==> config.mk <==
export PLATFORM = asap7
export DESIGN_NAME = load_store_unit_flat
export DESIGN_NICKNAME = d
export VERILOG_FILES = /design/src/rtl/load_store_unit_if.sv /design/src/rtl/load_store_unit.sv /design/src/flat_wrapper.sv
export SDC_FILE = /design/constraint.sdc
export NUM_CORES = 1
export LEC_CHECK = 0
export ABC_AREA = 1
export BUFFER_PORTS_ARGS = -buffer_cell BUFx2_ASAP7_75t_R
export CAP_MARGIN = 20
export CORE_MARGIN = 0.75
export CORE_UTILIZATION = 30
export CORNER = TC
export CTS_CLUSTER_SIZE = 30
export DETAILED_ROUTE_END_ITERATION = 8
export RECOVER_POWER = 25
export SYNTH_ARGS = -nofsm -noshare
export SYNTH_HDL_FRONTEND = slang
export SYNTH_SLANG_ARGS = --single-unit
==> constraint.sdc <==
# times in ps, capacitances in fF
create_clock -name clk -period 650 [get_ports clk]
set_clock_uncertainty 5 [all_clocks]
set_input_delay 97.5 -clock clk [delete_from_list [all_inputs] [get_ports clk]]
set_output_delay 97.5 -clock clk [all_outputs]
set_load 1 [all_outputs]
==> src/rtl/load_store_unit_if.sv <==
// Bundle of core request/response and data-memory strobe signals for load_store_unit.
// Ports: master = core + memory side (drives req_*, mem_read_data); slave = the LSU.
interface load_store_unit_if #(
    parameter int DATA_WIDTH    = 32,
    parameter int ADDRESS_WIDTH = 32
);
    logic                     req_valid;
    logic                     req_ready;
    logic                     req_write;
    logic                     req_byte;
    logic                     req_signed;
    logic [ADDRESS_WIDTH-1:0] req_addr;
    logic [DATA_WIDTH-1:0]    req_wdata;
    logic                     resp_valid;
    logic [DATA_WIDTH-1:0]    resp_rdata;
    logic                     resp_error;
    logic [ADDRESS_WIDTH-1:0] mem_address;
    logic [DATA_WIDTH-1:0]    mem_write_data;
    logic                     mem_we;
    logic                     mem_re;
    logic                     mem_be;
    logic [DATA_WIDTH-1:0]    mem_read_data;

    modport master (
        output req_valid, req_write, req_byte, req_signed,
        output req_addr, req_wdata, mem_read_data,
        input  req_ready, resp_valid, resp_rdata, resp_error,
        input  mem_address, mem_write_data, mem_we, mem_re, mem_be
    );

    modport slave (
        input  req_valid, req_write, req_byte, req_signed,
        input  req_addr, req_wdata, mem_read_data,
        output req_ready, resp_valid, resp_rdata, resp_error,
        output mem_address, mem_write_data, mem_we, mem_re, mem_be
    );
endinterface

==> src/rtl/load_store_unit.sv <==
// Load/store front end for data_memory: one request at a time, alignment/range
// check, memory strobes, byte load extension. Ports: clk, rst (async active-low),
// bus (load_store_unit_if.slave). Optional LSU_STATS_EN adds stat_loads/stores/errors.
module load_store_unit #(
    parameter int DATA_WIDTH    = 32,
    parameter int ADDRESS_WIDTH = 32,
    parameter int MEM_SIZE      = 1024
) (
    input  logic                   clk,
    input  logic                   rst,
`ifdef LSU_STATS_EN
    output logic [15:0]            stat_loads,
    output logic [15:0]            stat_stores,
    output logic [15:0]            stat_errors,
`endif
    load_store_unit_if.slave       bus
);
    typedef enum logic [1:0] {
        S_IDLE,
        S_ACCESS,
        S_CAPTURE,
        S_RESP
    } state_t;

    localparam logic [ADDRESS_WIDTH-1:0] LP_WLIM = ADDRESS_WIDTH'(MEM_SIZE - 4);
    localparam logic [ADDRESS_WIDTH-1:0] LP_BLIM = ADDRESS_WIDTH'(MEM_SIZE - 1);

    state_t r_state;
    logic   r_write;
    logic   r_byte;
    logic   r_signed;

    logic                  w_fail;
    logic [DATA_WIDTH-1:0] w_wdata;
    logic [DATA_WIDTH-1:0] w_load;

    always_comb begin
        w_fail = 1'b0;
        if (bus.req_byte) begin
            w_fail = bus.req_addr > LP_BLIM;
        end else begin
            w_fail = (bus.req_addr[1:0] != 2'b00) || (bus.req_addr > LP_WLIM);
        end
    end

    assign w_wdata = bus.req_byte
        ? {{(DATA_WIDTH-8){1'b0}}, bus.req_wdata[7:0]}
        : bus.req_wdata;

    // Byte loads keep only the low byte; upper bits come from the extension.
    always_comb begin
        w_load = bus.mem_read_data;
        if (r_byte) begin
            w_load = {{(DATA_WIDTH-8){r_signed & bus.mem_read_data[7]}},
                      bus.mem_read_data[7:0]};
        end
    end

    always_ff @(posedge clk or negedge rst) begin
        if (!rst) begin
            r_state            <= S_IDLE;
            r_write            <= 1'b0;
            r_byte             <= 1'b0;
            r_signed           <= 1'b0;
            bus.req_ready      <= 1'b1;
            bus.resp_valid     <= 1'b0;
            bus.resp_error     <= 1'b0;
            bus.resp_rdata     <= '0;
            bus.mem_address    <= '0;
            bus.mem_write_data <= '0;
            bus.mem_we         <= 1'b0;
            bus.mem_re         <= 1'b0;
            bus.mem_be         <= 1'b0;
        end else begin
            unique case (r_state)
                S_IDLE: begin
                    if (bus.req_valid) begin
                        r_write       <= bus.req_write;
                        r_byte        <= bus.req_byte;
                        r_signed      <= bus.req_signed;
                        bus.req_ready <= 1'b0;
                        if (w_fail) begin
                            r_state        <= S_RESP;
                            bus.resp_valid <= 1'b1;
                            bus.resp_error <= 1'b1;
                        end else begin
                            r_state            <= S_ACCESS;
                            bus.mem_address    <= bus.req_addr;
                            bus.mem_be         <= bus.req_byte;
                            bus.mem_we         <= bus.req_write;
                            bus.mem_re         <= ~bus.req_write;
                            bus.mem_write_data <= bus.req_write ? w_wdata : '0;
                        end
                    end
                end
                S_ACCESS: begin
                    if (r_write) begin
                        r_state            <= S_RESP;
                        bus.resp_valid     <= 1'b1;
                        bus.mem_address    <= '0;
                        bus.mem_write_data <= '0;
                        bus.mem_we         <= 1'b0;
                        bus.mem_be         <= 1'b0;
                    end else begin
                        r_state <= S_CAPTURE;
                    end
                end
                S_CAPTURE: begin
                    r_state         <= S_RESP;
                    bus.resp_valid  <= 1'b1;
                    bus.resp_rdata  <= w_load;
                    bus.mem_address <= '0;
                    bus.mem_re      <= 1'b0;
                    bus.mem_be      <= 1'b0;
                end
                S_RESP: begin
                    r_state        <= S_IDLE;
                    bus.req_ready  <= 1'b1;
                    bus.resp_valid <= 1'b0;
                    bus.resp_error <= 1'b0;
                    bus.resp_rdata <= '0;
                end
                default: r_state <= S_IDLE;
            endcase
        end
    end

`ifdef LSU_STATS_EN
    always_ff @(posedge clk or negedge rst) begin
        if (!rst) begin
            stat_loads  <= '0;
            stat_stores <= '0;
            stat_errors <= '0;
        end else if (r_state == S_RESP) begin
            if (bus.resp_error) begin
                if (stat_errors != 16'hFFFF) stat_errors <= stat_errors + 16'd1;
            end else if (r_write) begin
                if (stat_stores != 16'hFFFF) stat_stores <= stat_stores + 16'd1;
            end else begin
                if (stat_loads != 16'hFFFF) stat_loads <= stat_loads + 16'd1;
            end
        end
    end
`endif
endmodule

==> src/flat_wrapper.sv <==
// flat-port wrapper written by rule: the top's interface ports become plain ports
module load_store_unit_flat 
#(
    parameter int DATA_WIDTH    = 32,
    parameter int ADDRESS_WIDTH = 32,
    parameter int MEM_SIZE      = 1024
)
  (clk, rst, bus_req_valid, bus_req_write, bus_req_byte, bus_req_signed, bus_req_addr, bus_req_wdata, bus_mem_read_data, bus_req_ready, bus_resp_valid, bus_resp_rdata, bus_resp_error, bus_mem_address, bus_mem_write_data, bus_mem_we, bus_mem_re, bus_mem_be);
  load_store_unit_if #(.DATA_WIDTH(DATA_WIDTH), .ADDRESS_WIDTH(ADDRESS_WIDTH)) bus_i ();
  input  logic clk;
  input  logic rst;
  input wire logic [$bits(bus_i.req_valid)-1:0] bus_req_valid;
  input wire logic [$bits(bus_i.req_write)-1:0] bus_req_write;
  input wire logic [$bits(bus_i.req_byte)-1:0] bus_req_byte;
  input wire logic [$bits(bus_i.req_signed)-1:0] bus_req_signed;
  input wire logic [$bits(bus_i.req_addr)-1:0] bus_req_addr;
  input wire logic [$bits(bus_i.req_wdata)-1:0] bus_req_wdata;
  input wire logic [$bits(bus_i.mem_read_data)-1:0] bus_mem_read_data;
  output wire logic [$bits(bus_i.req_ready)-1:0] bus_req_ready;
  output wire logic [$bits(bus_i.resp_valid)-1:0] bus_resp_valid;
  output wire logic [$bits(bus_i.resp_rdata)-1:0] bus_resp_rdata;
  output wire logic [$bits(bus_i.resp_error)-1:0] bus_resp_error;
  output wire logic [$bits(bus_i.mem_address)-1:0] bus_mem_address;
  output wire logic [$bits(bus_i.mem_write_data)-1:0] bus_mem_write_data;
  output wire logic [$bits(bus_i.mem_we)-1:0] bus_mem_we;
  output wire logic [$bits(bus_i.mem_re)-1:0] bus_mem_re;
  output wire logic [$bits(bus_i.mem_be)-1:0] bus_mem_be;
  assign bus_i.req_valid = bus_req_valid;
  assign bus_i.req_write = bus_req_write;
  assign bus_i.req_byte = bus_req_byte;
  assign bus_i.req_signed = bus_req_signed;
  assign bus_i.req_addr = bus_req_addr;
  assign bus_i.req_wdata = bus_req_wdata;
  assign bus_i.mem_read_data = bus_mem_read_data;
  assign bus_req_ready = bus_i.req_ready;
  assign bus_resp_valid = bus_i.resp_valid;
  assign bus_resp_rdata = bus_i.resp_rdata;
  assign bus_resp_error = bus_i.resp_error;
  assign bus_mem_address = bus_i.mem_address;
  assign bus_mem_write_data = bus_i.mem_write_data;
  assign bus_mem_we = bus_i.mem_we;
  assign bus_mem_re = bus_i.mem_re;
  assign bus_mem_be = bus_i.mem_be;
  load_store_unit #(.DATA_WIDTH(DATA_WIDTH), .ADDRESS_WIDTH(ADDRESS_WIDTH), .MEM_SIZE(MEM_SIZE)) u_core (.clk(clk), .rst(rst), .bus(bus_i));
endmodule
Word level (Yosys, flattened, before mapping)

Cells that the tools add are included.

Bits of input ports: 102
Memory bits (read-only): 0
Word-level logic and storage cells: 72
Latch bits: 0
Memories: 0
Flip-flop bits (word level): 107
Memory bits (writable): 0

Shift-type cells: 0
$mul: 0
Order comparisons: 2
Reductions and logical operators: 15
Div/mod/pow operators: 0
Add/subtract/negate cells: 0
Equal/unequal tests: 7
Bitwise gates (word level): 2
Muxes and demuxes: 33

Operator list:

| kind                                                                              | count |
|---|---|
| 32-bit two-way mux                                                                | 8 |
| 32-bit one-hot mux with 2 select lines                                            | 2 |
| 32-bit one-hot mux with 3 select lines                                            | 1 |
| 32-bit by 10-bit greater-than comparator with 1-bit output, second input constant | 2 |
| 1-bit two-way mux                                                                 | 13 |
| 2-bit nonzero test                                                                | 5 |
| 3-bit AND reduction                                                               | 3 |
| 1-bit one-hot mux with 2 select lines                                             | 4 |
| 2-bit one-hot mux with 4 select lines                                             | 1 |
| 4-bit AND reduction                                                               | 2 |
| 2-bit == test, second input constant                                              | 2 |
| 2-bit two-way mux                                                                 | 2 |
| 2-bit by 1-bit != test with 1-bit output, second input constant                   | 2 |
| 2-bit != test, second input constant                                              | 2 |
| 1-bit one-hot mux with 4 select lines                                             | 1 |
| 2-bit AND reduction                                                               | 2 |
| 1-bit one-hot mux with 3 select lines                                             | 1 |
| 3-bit nonzero test                                                                | 1 |
| 2-bit by 1-bit == test with 1-bit output, second input constant                   | 1 |
| 2-bit logical NOT                                                                 | 1 |
| 1-bit AND                                                                         | 1 |
| 1-bit logical OR                                                                  | 1 |
| 1-bit NOT                                                                         | 1 |

Depth between registers and ports, before layout

Gate-level depths: netlist of the first run.

Depth in word-level cells: 6
Mapped depth: 9

Worst setup path before layout of the first run

No wires, ideal clock.

Path type: input to register
Start point: input port bus_req_addr[20]
End point: register, netlist name u_core.bus.mem_write_data[8]
Data arrival time: 268.2 ps
Library setup time: 20.3 ps
Cell stages on the path: 9
Path slack: 356.6 ps
Buffers on the path: 1
Cells stage by stage: NOR2x1 NAND2x1 NOR2x1 NAND2x1 OAI21x1 NAND3x2 BUFx6f NOR2x1 NOR2x2

Cells in the longest elaborated chain, start to end: 5

RTL lines:

| what                                                       | line                  | source |
|---|---|---|
| start: declaration                                         | flat_wrapper.sv:16    | `input wire logic [$bits(bus_i.req_addr)-1:0] bus_req_addr;` |
| 32-bit by 10-bit greater-than comparator with 1-bit output | load_store_unit.sv:42 | `w_fail = (bus.req_addr[1:0] != 2'b00) \|\| (bus.req_addr > LP_WLIM);` |
| 1-bit logical OR                                           | load_store_unit.sv:42 |  |
| 1-bit two-way mux *                                        | load_store_unit.sv:39 | `if (bus.req_byte) begin` |
| 2-bit != test (no line) *                                  | n/a                   |  |
| 4-bit AND reduction (no line) *                            | n/a                   |  |

Mark *: on every way between the ends. The rest lies on a longest branch, timed or not.
A chain may end at the register's enable or synchronous reset.

Worst setup path after layout of the first run

Start point: register u_core.r_state[0]
End point: register, netlist name u_core.bus.mem_write_data[20]

Cells in the longest elaborated chain, start to end: 3

RTL lines:

| what                                                                             | line                  | source |
|---|---|---|
| start: declaration                                                               | load_store_unit.sv:28 | `state_t r_state;` |
| start signal: assignment                                                         | load_store_unit.sv:61 | `r_state <= S_IDLE;` |
| start signal: assignment                                                         | load_store_unit.sv:83 | `r_state <= S_RESP;` |
| start signal: assignment                                                         | load_store_unit.sv:87 | `r_state <= S_ACCESS;` |
| 2-bit by 1-bit == test with 1-bit output or 2-bit logical NOT (tied branches)    | load_store_unit.sv:75 | `unique case (r_state)` |
| 2-bit by 1-bit != test with 1-bit output (no line), or another cell as far along | n/a                   |  |
| 4-bit AND reduction (no line)                                                    | n/a                   |  |

Parallel ways exist; a longest one is shown, timed or not.

==> impl_table.tex, run 1 <==
\begin{tabular}{lr}
\hline
Metric & Value \\
\hline
\multicolumn{2}{l}{\textbf{Timing}} \\
\quad Final hold violation count & 0 \\
\quad Worst slew pin tran & 330 ps \\
\quad Final sum of negative setup slack & 0 ps \\
\quad Minimum period implied by the final worst setup slack & 370 ps \\
\quad Total of endpoints with negative setup slack in the final report & 0 \\
\quad Post-route clock period utilization & 56.9\% \\
\quad Slew HR & -3.15\% \\
\quad Maximum clock frequency & 2700 MHz \\
\quad Number of max-slew violations in the final report & 36 \\
\quad Setup repair after global routing missed its margin & false \\
\multicolumn{2}{l}{\textbf{Worst setup path}} \\
\quad Cell type with the highest occurrence count on the critical path & INVx1 \\
\quad Slowest stage cell, crit path & INVx1 \\
\quad Critical path startpoint category & flop \\
\quad Worst reg-to-reg setup slack & 280 ps \\
\quad Kind of critical path & reg -> reg \\
\quad Largest fanout on the critical path & 33 \\
\quad Number of buffers and inverters on the critical path & 2 \\
\quad Crit path capture type & flop \\
\quad Required time of the critical path & 696 ps \\
\quad List of cells traversed by the critical path & INVx1, AO21x1, INVx1, AND3x1, NOR2x1, NOR2x2 \\
\quad Biggest cell delay along the critical path & 107 ps \\
\quad Cell family with most CP delay & buffers and inverters \\
\quad Critical path launch point & u\_core.r\_state[0] \\
\quad Arrival time worst endpoint & 417 ps \\
\quad Source of the worst register-to-register timing path & u\_core.r\_state[0] \\
\multicolumn{2}{l}{\textbf{Floorplan}} \\
\quad Die Wd & 17.8 um \\
\quad Std cell rows & 60 \\
\quad Effective utilization at floorplan & 30.3\% \\
\quad Io pins & 204 \\
\quad Overall die area & 318 um\^{}2 \\
\quad Die boundary height & 17.8 um \\
\quad Std-Cell Core Area & 264 um\^{}2 \\
\multicolumn{2}{l}{\textbf{Route}} \\
\quad Drt via density & 5.81 \\
\quad Final wirelength & 1760 um \\
\quad Routed wire per std cell & 1.80 um \\
\quad Drt first pass iters & 3 \\
\quad Violation count after the first detailed-routing iteration & 145 \\
\quad Post-route DRC violation count & 0 \\
\quad Final antenna-violating net count & 0 \\
\quad Via Count & 5,661 \\
\multicolumn{2}{l}{\textbf{Placed design}} \\
\quad Final HPWL DP & 1250 um \\
\quad Area after DPL & 100 um\^{}2 \\
\quad Port bufs & 203 \\
\quad Final weighted congestion in routability-driven placement & 0.525 \\
\multicolumn{2}{l}{\textbf{Pwr}} \\
\quad Pleak & 0.0658 uW \\
\quad Total power per unit cell area & 8550 nW/um\^{}2 \\
\quad Worst vdd rail ir drop & 0.00230 V \\
\multicolumn{2}{l}{\textbf{Global routing}} \\
\quad Vias in the first global route & 5,436 \\
\quad Grt total ovfl & 0 \\
\quad GRT Overall Usage & 6.83\% \\
\quad Wire length of the first global-routing pass & 2820 um \\
\quad Pin count of the biggest net entering global routing & 70 \\
\multicolumn{2}{l}{\textbf{Layout}} \\
\quad Utilization after layout & 38.6\% \\
\quad Final cell area excluding filler cells & 102 um\^{}2 \\
\quad Multi-input gate area in the final layout & 30.6 um\^{}2 \\
\quad Number of fill cells & 1,384 \\
\quad Synth-to-layout area growth & 27.5\% \\
\quad Layout Nets & 951 \\
\quad Antenna cells & 0 \\
\quad Storage cell area & 40.6 um\^{}2 \\
\quad Layout cell share with drive strength beyond 1 & 34.7\% \\
\multicolumn{2}{l}{\textbf{Status}} \\
\quad Violated checks & max-slew violations \\
\quad Status & finished with violations \\
\multicolumn{2}{l}{\textbf{Hold path}} \\
\quad Path category of the worst min-delay check & in -> reg \\
\quad Start point of the worst min-delay path & bus\_req\_addr[7] \\
\multicolumn{2}{l}{\textbf{Synthesis}} \\
\quad Synth Flop Type & DFFASRHQNx1 \\
\quad Post-synthesis cell count & 557 \\
\quad Synth unique cells & 25 \\
\quad Flip-flop and latch count after synthesis & 107 \\
\quad Cell type with the highest aggregate area in the netlist & DFFASRHQNx1 \\
\quad Synth Cell Area & 80.0 um\^{}2 \\
\quad Number of warnings reported in the yosys synthesis log & 1 \\
\quad Share of the synthesized area in the top cell type & 50.7\% \\
\quad Part of the Yosys area used for sequential elements & 50.7\% \\
\quad Synthesized area per cell & 0.144 um\^{}2 \\
\quad Ys async rst share & 100\% \\
\quad Cells taking the most area after synthesis & DFFASRHQNx1 51\%, INVx1 6.7\%, NOR2x1 6.1\% \\
\multicolumn{2}{l}{\textbf{Clock network}} \\
\quad \# Post-CTS Setup Buffers & 0 \\
\quad Maximum number of buffers from clock root to sink & 2 \\
\quad Clk Latency, worst-skew pair & 69 ps \\
\quad TritonCTS Buffers & 9 \\
\quad Number of clock sinks & 107 \\
\quad Clock tree from TritonCTS & done \\
\quad Buffer cell driving the clock tree root & BUFx4 \\
\quad Number of buffers added to fix hold violations after cts & 0 \\
\quad Clock transition at the registers of the reported paths & 35 ps \\
\quad Clock H-tree levels & 3 \\
\quad Number of instances resized during post-cts repair & 0 \\
\multicolumn{2}{l}{\textbf{Job}} \\
\quad Max-cap violations & 0 \\
\hline
\end{tabular}
## cell usage after synthesis (10+ instances only)
| cell type | n |
|---|---|
| INVx1 | 122 |
| AND2x2 | 32 |
| AND3x1 | 27 |
| NAND2x1 | 20 |
| NOR2x1 | 56 |
| OAI21x1 | 14 |
| DFFASRHQNx1 | 107 |
| BUFx6f | 10 |
| AO21x1 | 33 |
| BUFx2 | 20 |
| NOR2x2 | 30 |
| AO22x1 | 32 |
| AOI21x1 | 35 |
## state kept, by name, summed over array words and instances, names as in the netlist, 2 cells and up
signal and flops:
u_core.bus.resp_rdata 32, u_core.bus.mem_write_data 32, u_core.r_state 2, u_core.bus.mem_address 32
## cell type report
type | count | area share (%)
Tap cell | 120 | 3.43
Timing Repair Buffer | 208 | 15.1
Multi-Input combinational cell | 291 | 30.0
Sequential cell | 107 | 39.8
Clock inverter | 7 | 0.815
Tie cell | 107 | 4.59
Clock buffer | 9 | 0.901
Inverter | 125 | 5.40
## power by group
part | switching [uW] | internal [uW] | leakage [uW]
clock | 76.2 | 33.4 | 0.00217
sequential | 29.2 | 258 | 0.0171
combinational | 282 | 193 | 0.0465
total | 387 | 485 | 0.0658
## path summary, 6_finish.rpt
| kind | endpoint | depth (start not counted) |
|---|---|---|
| min reg2reg | u_core.bus.mem_re | 1 |
| max | u_core.bus.mem_write_data[20] | 6 |
| max reg2reg | u_core.bus.mem_write_data[20] | 6 |
| min in group asynchronous | u_core.bus.mem_address[26] | 1 |
| min | u_core.bus.mem_address[7] | 3 |
| max in group asynchronous | u_core.bus.resp_rdata[22] | 2 |
## cells in the final DEF (no fill, tap or decap), drive strengths merged
| cell type | count |
|---|---|
| TIEHI | 107 |
| OAI21 | 14 |
| AOI21 | 35 |
| OR3 | 2 |
| AND3 | 28 |
| OA21 | 1 |
| NOR2 | 86 |
| AO22 | 32 |
| OR2 | 1 |
| DFFASRHQN | 107 |
| NOR3 | 1 |
| INV | 132 |
| BUF | 217 |
| AO21 | 33 |
| AND2 | 34 |
| AO32 | 1 |
| NAND3 | 1 |
| NAND2 | 22 |
## per-layer routing
layer  track usage (%)  wire, um  up-vias
M1                   -         -     2173
M2                16.4       720     3034
M3                12.5       787      350
M4                2.71       170      104
M5                2.21        80        0
M6                   0         0        0
M7                   0         0        -
## kinds of logic after synthesis
kind of cell / count (synthesis) / share of synthesized area (%)
AO/OA/AOI/OAI: 116 / 16.3
buffers and inverters: 158 / 10.9
flip-flops: 107 / 50.7
other: 1 / 0.0547
AND/OR/NAND/NOR: 175 / 22.1
## worst reg2reg max path: stages (launching register included)
cell         delay (ps)
DFFASRHQNx1          92
INVx1                26
AO21x1               27
INVx1               107
AND3x1               64
NOR2x1               19
NOR2x2               14
## metrics by stage
stage,std cells,hold WS [ps],setup WS [ps],power (uW)
final,974,34.1,280,872
after global routing,974,29.7,259,917
after CTS,974,30.6,276,884
after detailed placement,958,52.3,249,775
after global placement,957,52.0,250,768
after floorplan,663,49.8,357,679
No activity file was read; power rests on OpenSTA's default activity.
==> run 2, diff against run 1 <==
==> constraint.sdc (replaced) <==
# times in ps, capacitances in fF
create_clock -name clk -period 330 [get_ports clk]
set_clock_uncertainty 5 [all_clocks]
set_input_delay 49.5 -clock clk [delete_from_list [all_inputs] [get_ports clk]]
set_output_delay 49.5 -clock clk [all_outputs]
set_load 1 [all_outputs]
==> impl_table.tex, run 2 (synthesized netlist as in run 1, its figures left out) <==
\begin{tabular}{lr}
\hline
Metric & Value \\
\hline
\multicolumn{2}{l}{\textbf{Worst setup path}} \\
\quad Critical path launch point & u\_core.r\_state[1] \\
\quad Worst setup path end & u\_core.bus.mem\_write\_data[8] \\
\quad Arrival time worst endpoint & 344 ps (-72 ps) \\
\quad Largest fanout on the critical path & 35 (+6.1\%) \\
\quad Critical path startpoint category & flop \\
\quad Source of the worst register-to-register timing path & u\_core.r\_state[1] \\
\quad Kind of critical path & reg -> reg \\
\quad Reg-to-reg critical path endpoint & u\_core.bus.mem\_write\_data[8] \\
\quad Crit path capture type & flop \\
\quad Register-to-Register Path Depth & 7 (+1) \\
\quad Worst reg-to-reg setup slack & 32 ps (-247 ps) \\
\quad Required time of the critical path & 377 ps (-320 ps) \\
\multicolumn{2}{l}{\textbf{Global routing}} \\
\quad Vias in the first global route & 5,546 (+2.0\%) \\
\quad Grt total ovfl & 0 (unchanged) \\
\quad Pin count of the biggest net entering global routing & 40 (-43\%) \\
\quad GRT Overall Usage & 6.86\% (+0.033 points) \\
\quad Wire length of the first global-routing pass & 2810 um (-0.21\%) \\
\multicolumn{2}{l}{\textbf{Hold path}} \\
\quad Path category of the worst min-delay check & in -> reg \\
\multicolumn{2}{l}{\textbf{Layout}} \\
\quad Storage cell area & 40.6 um\^{}2 (unchanged) \\
\quad Number of fill cells & 1,373 (-0.79\%) \\
\quad Commonest cells after routing, fill and taps aside & 236 x BUFx2, 122 x INVx1, 107 x DFFASRHQNx1, 107 x TIEHIx1, 56 x NOR2x1 \\
\quad Most common cell after layout, fill and taps aside & BUFx2 \\
\quad Multi-input gate area in the final layout & 30.7 um\^{}2 (+0.38\%) \\
\quad Layout Nets & 991 (+4.2\%) \\
\quad Non-filler cells in the finished layout & 1,014 (+4.1\%) \\
\quad Largest registers ranked by flip-flop count & u\_core.bus.mem\_address x32, u\_core.bus.mem\_write\_data x32, u\_core.bus.resp\_rdata x32 \\
\quad Synth-to-layout area growth & 32.7\% \\
\quad Layout cell share with drive strength beyond 1 & 37.7\% (+3.0 points) \\
\quad Antenna cells & 0 (unchanged) \\
\multicolumn{2}{l}{\textbf{Floorplan}} \\
\quad Effective utilization at floorplan & 30.3\% (unchanged) \\
\quad Io pins & 204 (unchanged) \\
\quad Die boundary height & 17.8 um (unchanged) \\
\quad Std-Cell Core Area & 264 um\^{}2 (unchanged) \\
\quad Overall die area & 318 um\^{}2 (unchanged) \\
\quad Die Wd & 17.8 um (unchanged) \\
\quad Std cell rows & 60 (unchanged) \\
\multicolumn{2}{l}{\textbf{Route}} \\
\quad Via Count & 5,828 (+3.0\%) \\
\quad Routed wire per std cell & 1.76 um (-2.6\%) \\
\quad Violation count after the first detailed-routing iteration & 119 (-18\%) \\
\quad Drt via density & 5.75 (-1.1\%) \\
\quad Final antenna-violating net count & 0 (unchanged) \\
\quad Drt first pass iters & 2 (-1) \\
\quad Post-route DRC violation count & 0 (unchanged) \\
\quad M2 layer wirelength in the final routing & 747 um (+3.8\%) \\
\quad M4 wirelength from detailed routing & 161 um (-5.3\%) \\
\quad Final wirelength & 1780 um (+1.4\%) \\
\quad M3 Routed Length & 804 um (+2.2\%) \\
\multicolumn{2}{l}{\textbf{Pwr}} \\
\quad Pleak & 0.0703 uW (+6.8\%) \\
\quad Power share of the sequential group & 31.5\% (-1.5 points) \\
\quad Total power per unit cell area & 16,500 nW/um\^{}2 (+93\%) \\
\quad Clock network fraction of design power & 12.5\% (about the same) \\
\quad Switching Power & 767 uW (+98\%) \\
\quad Cell internal power dissipation & 989 uW (+100\%) \\
\quad Worst vdd rail ir drop & 0.00489 V (+110\%) \\
\quad Switching part of the total power & 43.7\% (-0.72 points) \\
\quad Combinational power share & 56.0\% (+1.5 points) \\
\multicolumn{2}{l}{\textbf{Clock network}} \\
\quad Clk Latency, worst-skew pair & 68 ps (about the same) \\
\quad Number of instances resized during post-cts repair & 0 (unchanged) \\
\quad Clock transition at the registers of the reported paths & 34 ps (-2 ps) \\
\quad Clock tree from TritonCTS & done \\
\quad Buffer cell driving the clock tree root & BUFx4 \\
\quad TritonCTS Buffers & 9 (unchanged) \\
\quad Number of clock sinks & 107 (unchanged) \\
\quad Maximum number of buffers from clock root to sink & 2 (unchanged) \\
\quad Clock H-tree levels & 3 (unchanged) \\
\multicolumn{2}{l}{\textbf{Placed design}} \\
\quad Number of instances in the placed design & 968 (+1.0\%) \\
\quad Port bufs & 203 (unchanged) \\
\quad Final HPWL DP & 1280 um (+2.5\%) \\
\quad Final weighted congestion in routability-driven placement & 0.532 (+1.3\%) \\
\multicolumn{2}{l}{\textbf{Timing}} \\
\quad Minimum period implied by the final worst setup slack & 298 ps (-72.6 ps) \\
\quad Post-route clock period utilization & 90.2\% (+33 points) \\
\quad Maximum clock frequency & 3360 MHz (+24\%) \\
\quad Worst slew pin tran & 187 ps (-143 ps) \\
\quad Total of endpoints with negative setup slack in the final report & 0 (unchanged) \\
\quad Final sum of negative setup slack & 0 ps (unchanged) \\
\quad Setup repair after global routing missed its margin & false \\
\quad Final worst hold slack & 4.92 ps (-29.2 ps) \\
\quad Slew HR & 41.5\% (+45 points) \\
\quad Number of max-slew violations in the final report & 0 (-100\%) \\
\quad Final hold violation count & 0 (unchanged) \\
\multicolumn{2}{l}{\textbf{Job}} \\
\quad Max-cap violations & 0 (unchanged) \\
\multicolumn{2}{l}{\textbf{Status}} \\
\quad Status & finished clean \\
\hline
\end{tabular}
==> run 2: cell types whose count changed in the layout (fill, tap and decap cells not counted) <==
cell	before	now
BUFx2	204	236
BUFx10	1	0
INVx5	3	1
AND3x4	0	1
AND3x1	28	27
CKINVDCx6p67	0	2
INVx6	0	2
BUFx3	2	5
BUFx8	0	1
INVx8	3	0
BUFx24	0	1
BUFx6f	1	6
==> run 2: layer usage <==
metal | vias up | global-route usage (%) | part of all wire (%)
M1 | 2253 | - | -
M2 | 3129 | 16.2 | 42
M3 | 337 | 12.9 | 45
M4 | 109 | 2.79 | 9.0
M5 | 0 | 1.98 | 3.9
M6 | 0 | 0 | 0
M7 | - | 0 | 0
==> run 2: how the worst min path moves through the flow <==
stage / startpoint / to / slack, ps / cells after the start
4_1_cts: bus_req_addr[8] / u_core.bus.mem_address[8] / 0.5 / 4
2_1_floorplan: rst / u_core.bus.req_ready / 18 / 0
6_report: bus_req_addr[3] / u_core.bus.mem_address[3] / 5 / 4
3_5_place_dp: u_core.bus.mem_re / u_core.bus.mem_re / 53 / 1
5_1_grt: bus_req_addr[3] / u_core.bus.mem_address[3] / 0.2 / 4
3_3_place_gp: u_core.bus.mem_re / u_core.bus.mem_re / 53 / 1
==> run 2: area by class of cell <==
type / instances / share of cell area, %
well taps: 120 / 3.30
clock inverters: 6 / 1.06
inverters: 125 / 5.19
tie cells: 107 / 4.41
flip-flops and latches: 107 / 38.2
repair buffers: 248 / 17.9
multi-input cells: 291 / 28.9
clock buffers: 10 / 1.03
==> run 2: power by group through the flow <==
stage	combinational (uW)	clock, uW	sequential, uW
6_report	983	219	554
5_1_grt	1040	237	560
4_1_cts	994	226	554
3_5_place_dp	986	0	567
3_3_place_gp	983	0	565
2_1_floorplan	781	0	556
==> run 2: repair_timing <==
| action | CTS | global route |
|---|---|---|
| hold buffers | 23 | 7 |
| hold endpoints to repair | 57 | 8 |
| setup buffers | 0 | 0 |
==> run 2: critical path, cell delays in order, from the launching register on <==
cell         delay, ps
DFFASRHQNx1         90
BUFx6f              41
AO21x1              27
INVx1               11
BUFx6f              31
AND3x1              36
NOR2x1              19
NOR2x2              11
==> run 2: through the flow <==
step | instance area [um^2] | total power [uW] | util, % | setup slack, ps
after floorplan | 84.6 | 1340 | - | 65.3
after detailed placement | 102 | 1550 | 38.5 | 37.1
final | 106 | 1760 | 40.2 | 32.5
after global routing | 106 | 1840 | 40.2 | 17.9
after global placement | 102 | 1550 | 38.5 | 37.2
after CTS | 106 | 1770 | 40.0 | 31.0
==> run 3, diff against run 2 <==
--- a/config.mk
+++ b/config.mk
@@ -5,7 +5,6 @@
 export SDC_FILE = /design/constraint.sdc
 export NUM_CORES = 1
 export LEC_CHECK = 0
-export ABC_AREA = 1
 export BUFFER_PORTS_ARGS = -buffer_cell BUFx2_ASAP7_75t_R
 export CAP_MARGIN = 20
 export CORE_MARGIN = 0.75
@@ -13,7 +12,6 @@
 export CORNER = TC
 export CTS_CLUSTER_SIZE = 30
 export DETAILED_ROUTE_END_ITERATION = 8
-export RECOVER_POWER = 25
 export SYNTH_ARGS = -nofsm -noshare
 export SYNTH_HDL_FRONTEND = slang
 export SYNTH_SLANG_ARGS = --single-unit
==> constraint.sdc (replaced) <==
# times in ps, capacitances in fF
create_clock -name clk -period 270 [get_ports clk]
set_clock_uncertainty 5 [all_clocks]
set_input_delay 40.5 -clock clk [delete_from_list [all_inputs] [get_ports clk]]
set_output_delay 40.5 -clock clk [all_outputs]
set_load 1 [all_outputs]
==> impl_table.tex, run 3 <==
\begin{tabular}{lr}
\hline
Metric & Value \\
\hline
\multicolumn{2}{l}{\textbf{Layout}} \\
\quad Antenna cells & 0 (unchanged) \\
\quad Layout cell share with drive strength beyond 1 & 44.3\% (+6.6 points) \\
\quad Final cell area excluding filler cells & 107 um\^{}2 (+0.38\%) \\
\quad Most common cell after layout, fill and taps aside & BUFx2 \\
\quad Utilization after layout & 42.7\% (+2.5 points) \\
\quad Synth-to-layout area growth & 39.8\% \\
\quad Largest registers ranked by flip-flop count & u\_core.bus.mem\_address x32, u\_core.bus.mem\_write\_data x32, u\_core.bus.resp\_rdata x32 \\
\quad Layout Nets & 1,015 (+2.4\%) \\
\quad Commonest cells after routing, fill and taps aside & 281 x BUFx2, 110 x INVx1, 107 x DFFASRHQNx1, 107 x TIEHIx1, 55 x AO21x1 \\
\multicolumn{2}{l}{\textbf{Clock network}} \\
\quad TritonCTS Buffers & 9 (unchanged) \\
\quad Maximum number of buffers from clock root to sink & 2 (unchanged) \\
\quad Clock tree from TritonCTS & done \\
\quad Clk Latency, worst-skew pair & 67 ps (about the same) \\
\quad Number of clock sinks & 107 (unchanged) \\
\quad Number of instances resized during post-cts repair & 0 (unchanged) \\
\quad Buffer cell driving the clock tree root & BUFx4 \\
\quad Clock H-tree levels & 3 (unchanged) \\
\quad Clock transition at the registers of the reported paths & 32 ps (about the same) \\
\multicolumn{2}{l}{\textbf{Timing}} \\
\quad Total of endpoints with negative setup slack in the final report & 0 (unchanged) \\
\quad Number of max-slew violations in the final report & 0 (unchanged) \\
\quad Maximum clock frequency & 3850 MHz (+14\%) \\
\quad Final hold violation count & 0 (unchanged) \\
\quad Worst slew pin tran & 106 ps (-81.6 ps) \\
\quad Slew HR & 67.0\% (+25 points) \\
\quad Minimum period implied by the final worst setup slack & 260 ps (-37.6 ps) \\
\quad Post-route clock period utilization & 96.3\% (+6.1 points) \\
\quad Setup repair after global routing missed its margin & false \\
\quad Final sum of negative setup slack & 0 ps (unchanged) \\
\quad Minimum setup slack in the final design & 10.1 ps (-22.4 ps) \\
\multicolumn{2}{l}{\textbf{Synthesis}} \\
\quad Part of the Yosys area used for sequential elements & 53.2\% (+2.5 points) \\
\quad Synth cell count leaders & 110 x INVx1, 107 x DFFASRHQNx1, 55 x AO21x1, 50 x OR3x1, 49 x OA211x2 \\
\quad Synth Flop Type & DFFASRHQNx1 \\
\quad Post-synthesis cell count & 527 (-5.4\%) \\
\quad Cell type with the highest aggregate area in the netlist & DFFASRHQNx1 \\
\quad Library cell with the highest instance count after synthesis & INVx1 \\
\quad Cells taking the most area after synthesis & DFFASRHQNx1 53\%, OA211x2 7.5\%, AO22x1 6.9\% \\
\quad Synthesized area per cell & 0.145 um\^{}2 (+0.67\%) \\
\quad Flip-flop and latch count after synthesis & 107 (unchanged) \\
\quad Synth unique cells & 26 (+4.0\%) \\
\quad Synth Cell Area & 76.2 um\^{}2 (-4.8\%) \\
\quad Share of the synthesized area in the top cell type & 53.2\% (+2.5 points) \\
\quad Ys async rst share & 100\% (unchanged) \\
\quad Number of warnings reported in the yosys synthesis log & 1 (unchanged) \\
\multicolumn{2}{l}{\textbf{Pwr}} \\
\quad Clock network fraction of design power & 12.9\% (+0.4 points) \\
\quad Power share of the sequential group & 30.4\% (-1.1 points) \\
\quad Switching Power & 724 uW (-5.6\%) \\
\quad Post-layout power & 1880 uW (+7.3\%) \\
\quad Total power per unit cell area & 17,700 nW/um\^{}2 (+6.9\%) \\
\quad Cell internal power dissipation & 1160 uW (+17\%) \\
\quad Pleak & 0.0769 uW (+9.5\%) \\
\quad Switching part of the total power & 38.4\% (-5.3 points) \\
\quad Worst vdd rail ir drop & 0.00581 V (+19\%) \\
\quad Combinational power share & 56.7\% (+0.7 points) \\
\multicolumn{2}{l}{\textbf{Route}} \\
\quad Routed wire per std cell & 1.88 um (+7.1\%) \\
\quad Final wirelength & 1950 um (+9.1\%) \\
\quad Final antenna-violating net count & 0 (unchanged) \\
\quad Drt first pass iters & 3 (+1) \\
\quad Violation count after the first detailed-routing iteration & 137 (+15\%) \\
\quad Drt via density & 6.33 (+10\%) \\
\quad Post-route DRC violation count & 0 (unchanged) \\
\quad Via Count & 6,535 (+12\%) \\
\multicolumn{2}{l}{\textbf{Placed design}} \\
\quad Final HPWL DP & 1340 um (+5.0\%) \\
\quad Area after DPL & 98.9 um\^{}2 (-2.9\%) \\
\quad Worst Setup Slack post-DPL & -7.49 ps (-44.6 ps) \\
\quad Final weighted congestion in routability-driven placement & 0.534 (+0.26\%) \\
\quad Port bufs & 203 (unchanged) \\
\multicolumn{2}{l}{\textbf{Global routing}} \\
\quad Vias in the first global route & 6,043 (+9.0\%) \\
\quad Grt total ovfl & 0 (unchanged) \\
\quad Pin count of the biggest net entering global routing & 46 (+15\%) \\
\quad GRT Overall Usage & 7.74\% (+0.88 points) \\
\quad Wire length of the first global-routing pass & 3020 um (+7.6\%) \\
\multicolumn{2}{l}{\textbf{Worst setup path}} \\
\quad Biggest cell delay along the critical path & 77 ps (-13 ps) \\
\quad Worst setup path end & u\_core.bus.mem\_write\_data[15] \\
\quad Cell type with the highest occurrence count on the critical path & OA211x2 \\
\quad Register-to-Register Path Depth & 4 (-3) \\
\quad Crit path capture type & flop \\
\quad Kind of critical path & reg -> reg \\
\quad Arrival time worst endpoint & 319 ps (-25 ps) \\
\quad Critical path launch point & u\_core.r\_state[0] \\
\quad Source of the worst register-to-register timing path & u\_core.r\_state[0] \\
\quad Cell family with most CP delay & compound AO/OA/AOI/OAI gates \\
\quad Largest fanout on the critical path & 24 (-31\%) \\
\quad Slowest stage cell, crit path & DFFASRHQNx1 \\
\quad Worst reg-to-reg setup slack & 10 ps (-22 ps) \\
\quad Reg-to-reg critical path endpoint & u\_core.bus.mem\_write\_data[15] \\
\quad Instance count on the critical path & 4 (-3) \\
\quad Required time of the critical path & 329 ps (-48 ps) \\
\quad List of cells traversed by the critical path & BUFx6f, OA211x2, AO21x1, OA211x2 \\
\quad Critical path startpoint category & flop \\
\quad Number of buffers and inverters on the critical path & 1 (-2) \\
\multicolumn{2}{l}{\textbf{Floorplan}} \\
\quad Effective utilization at floorplan & 30.5\% (+0.26 points) \\
\quad Std cell rows & 58 (-3.3\%) \\
\quad Overall die area & 304 um\^{}2 (-4.4\%) \\
\quad Std-Cell Core Area & 249 um\^{}2 (-5.6\%) \\
\quad Die boundary height & 17.4 um (-2.2\%) \\
\quad Die Wd & 17.4 um (-2.2\%) \\
\quad Io pins & 204 (unchanged) \\
\multicolumn{2}{l}{\textbf{Hold path}} \\
\quad Path category of the worst min-delay check & in -> reg \\
\multicolumn{2}{l}{\textbf{Status}} \\
\quad Status & finished clean \\
\multicolumn{2}{l}{\textbf{Job}} \\
\quad Max-cap violations & 0 (unchanged) \\
\hline
\end{tabular}
[run 3: per-layer routing]
metal	wire [um]	GRT usage, %
M2	746	18.0
M3	920	15.1
M4	193	2.61
M5	83	2.30
M6	0	0
M7	0	0
[run 3: cells by family (layout without fill, tap and decap cells)]
kind of cell           Yosys count  in the layout  share of synthesized area [%]
DFF                            107            107                           53.2
buffers and inverters          150            434                           10.3
and+or+nand+nor                104            104                           12.5
other                            1            107                         0.0574
AOI/OAI and AO/OA              165            165                           24.0
[run 3: how the worst min path moves through the flow]
stage                    start                          to  slack (ps)  cells past startpoint
2_1_floorplan              rst        u_core.bus.req_ready           9                      0
3_3_place_gp               rst  u_core.bus.mem_address[11]          34                      1
3_5_place_dp               rst  u_core.bus.mem_address[11]          34                      1
4_1_cts        bus_req_addr[5]   u_core.bus.mem_address[5]         0.1                      3
5_1_grt        bus_req_addr[2]   u_core.bus.mem_address[2]         0.1                      3
6_report       bus_req_addr[1]   u_core.bus.mem_address[1]           5                      3
[run 3: timing repair]
item | in CTS | in global routing
cloned | 0 | 0
hold buffers | 77 | 2
setup buffers | 0 | 1
pin swaps | 1 | 0
setup endpoints to repair | 1 | 31
endpoints found under the hold margin | 87 | 2
[run 3: metrics by stage]
step / cells / hold WS (ps)
CTS: 1030 / 0.101
global placement: 938 / 33.7
floorplan: 633 / 8.83
detailed placement: 938 / 33.6
global route: 1033 / 0.141
finish: 1033 / 5.06
[run 3: power groups by stage]
stage	Combinational (uW)	Clock, uW	Sequential [uW]
6_report	1070	243	574
5_1_grt	1130	262	580
4_1_cts	1070	250	577
3_5_place_dp	1040	0	590
3_3_place_gp	1040	0	588
2_1_floorplan	791	0	579
[run 3: layout make-up]
class	instances	area (um^2)
Fill cell	1289	143
Sequential cell	107	40.6
Multi-Input combinational cell	269	27.8
Timing Repair Buffer	309	23.6
Inverter	110	4.81
Tie cell	107	4.68
Tap cell	116	3.38
Clock buffer	9	0.919
Clock inverter	6	0.831
[run 3: worst register-to-register path: stages (launching register included)]
cell and delay [ps]:
DFFASRHQNx1 77, BUFx6f 31, OA211x2 63, AO21x1 49, OA211x2 32
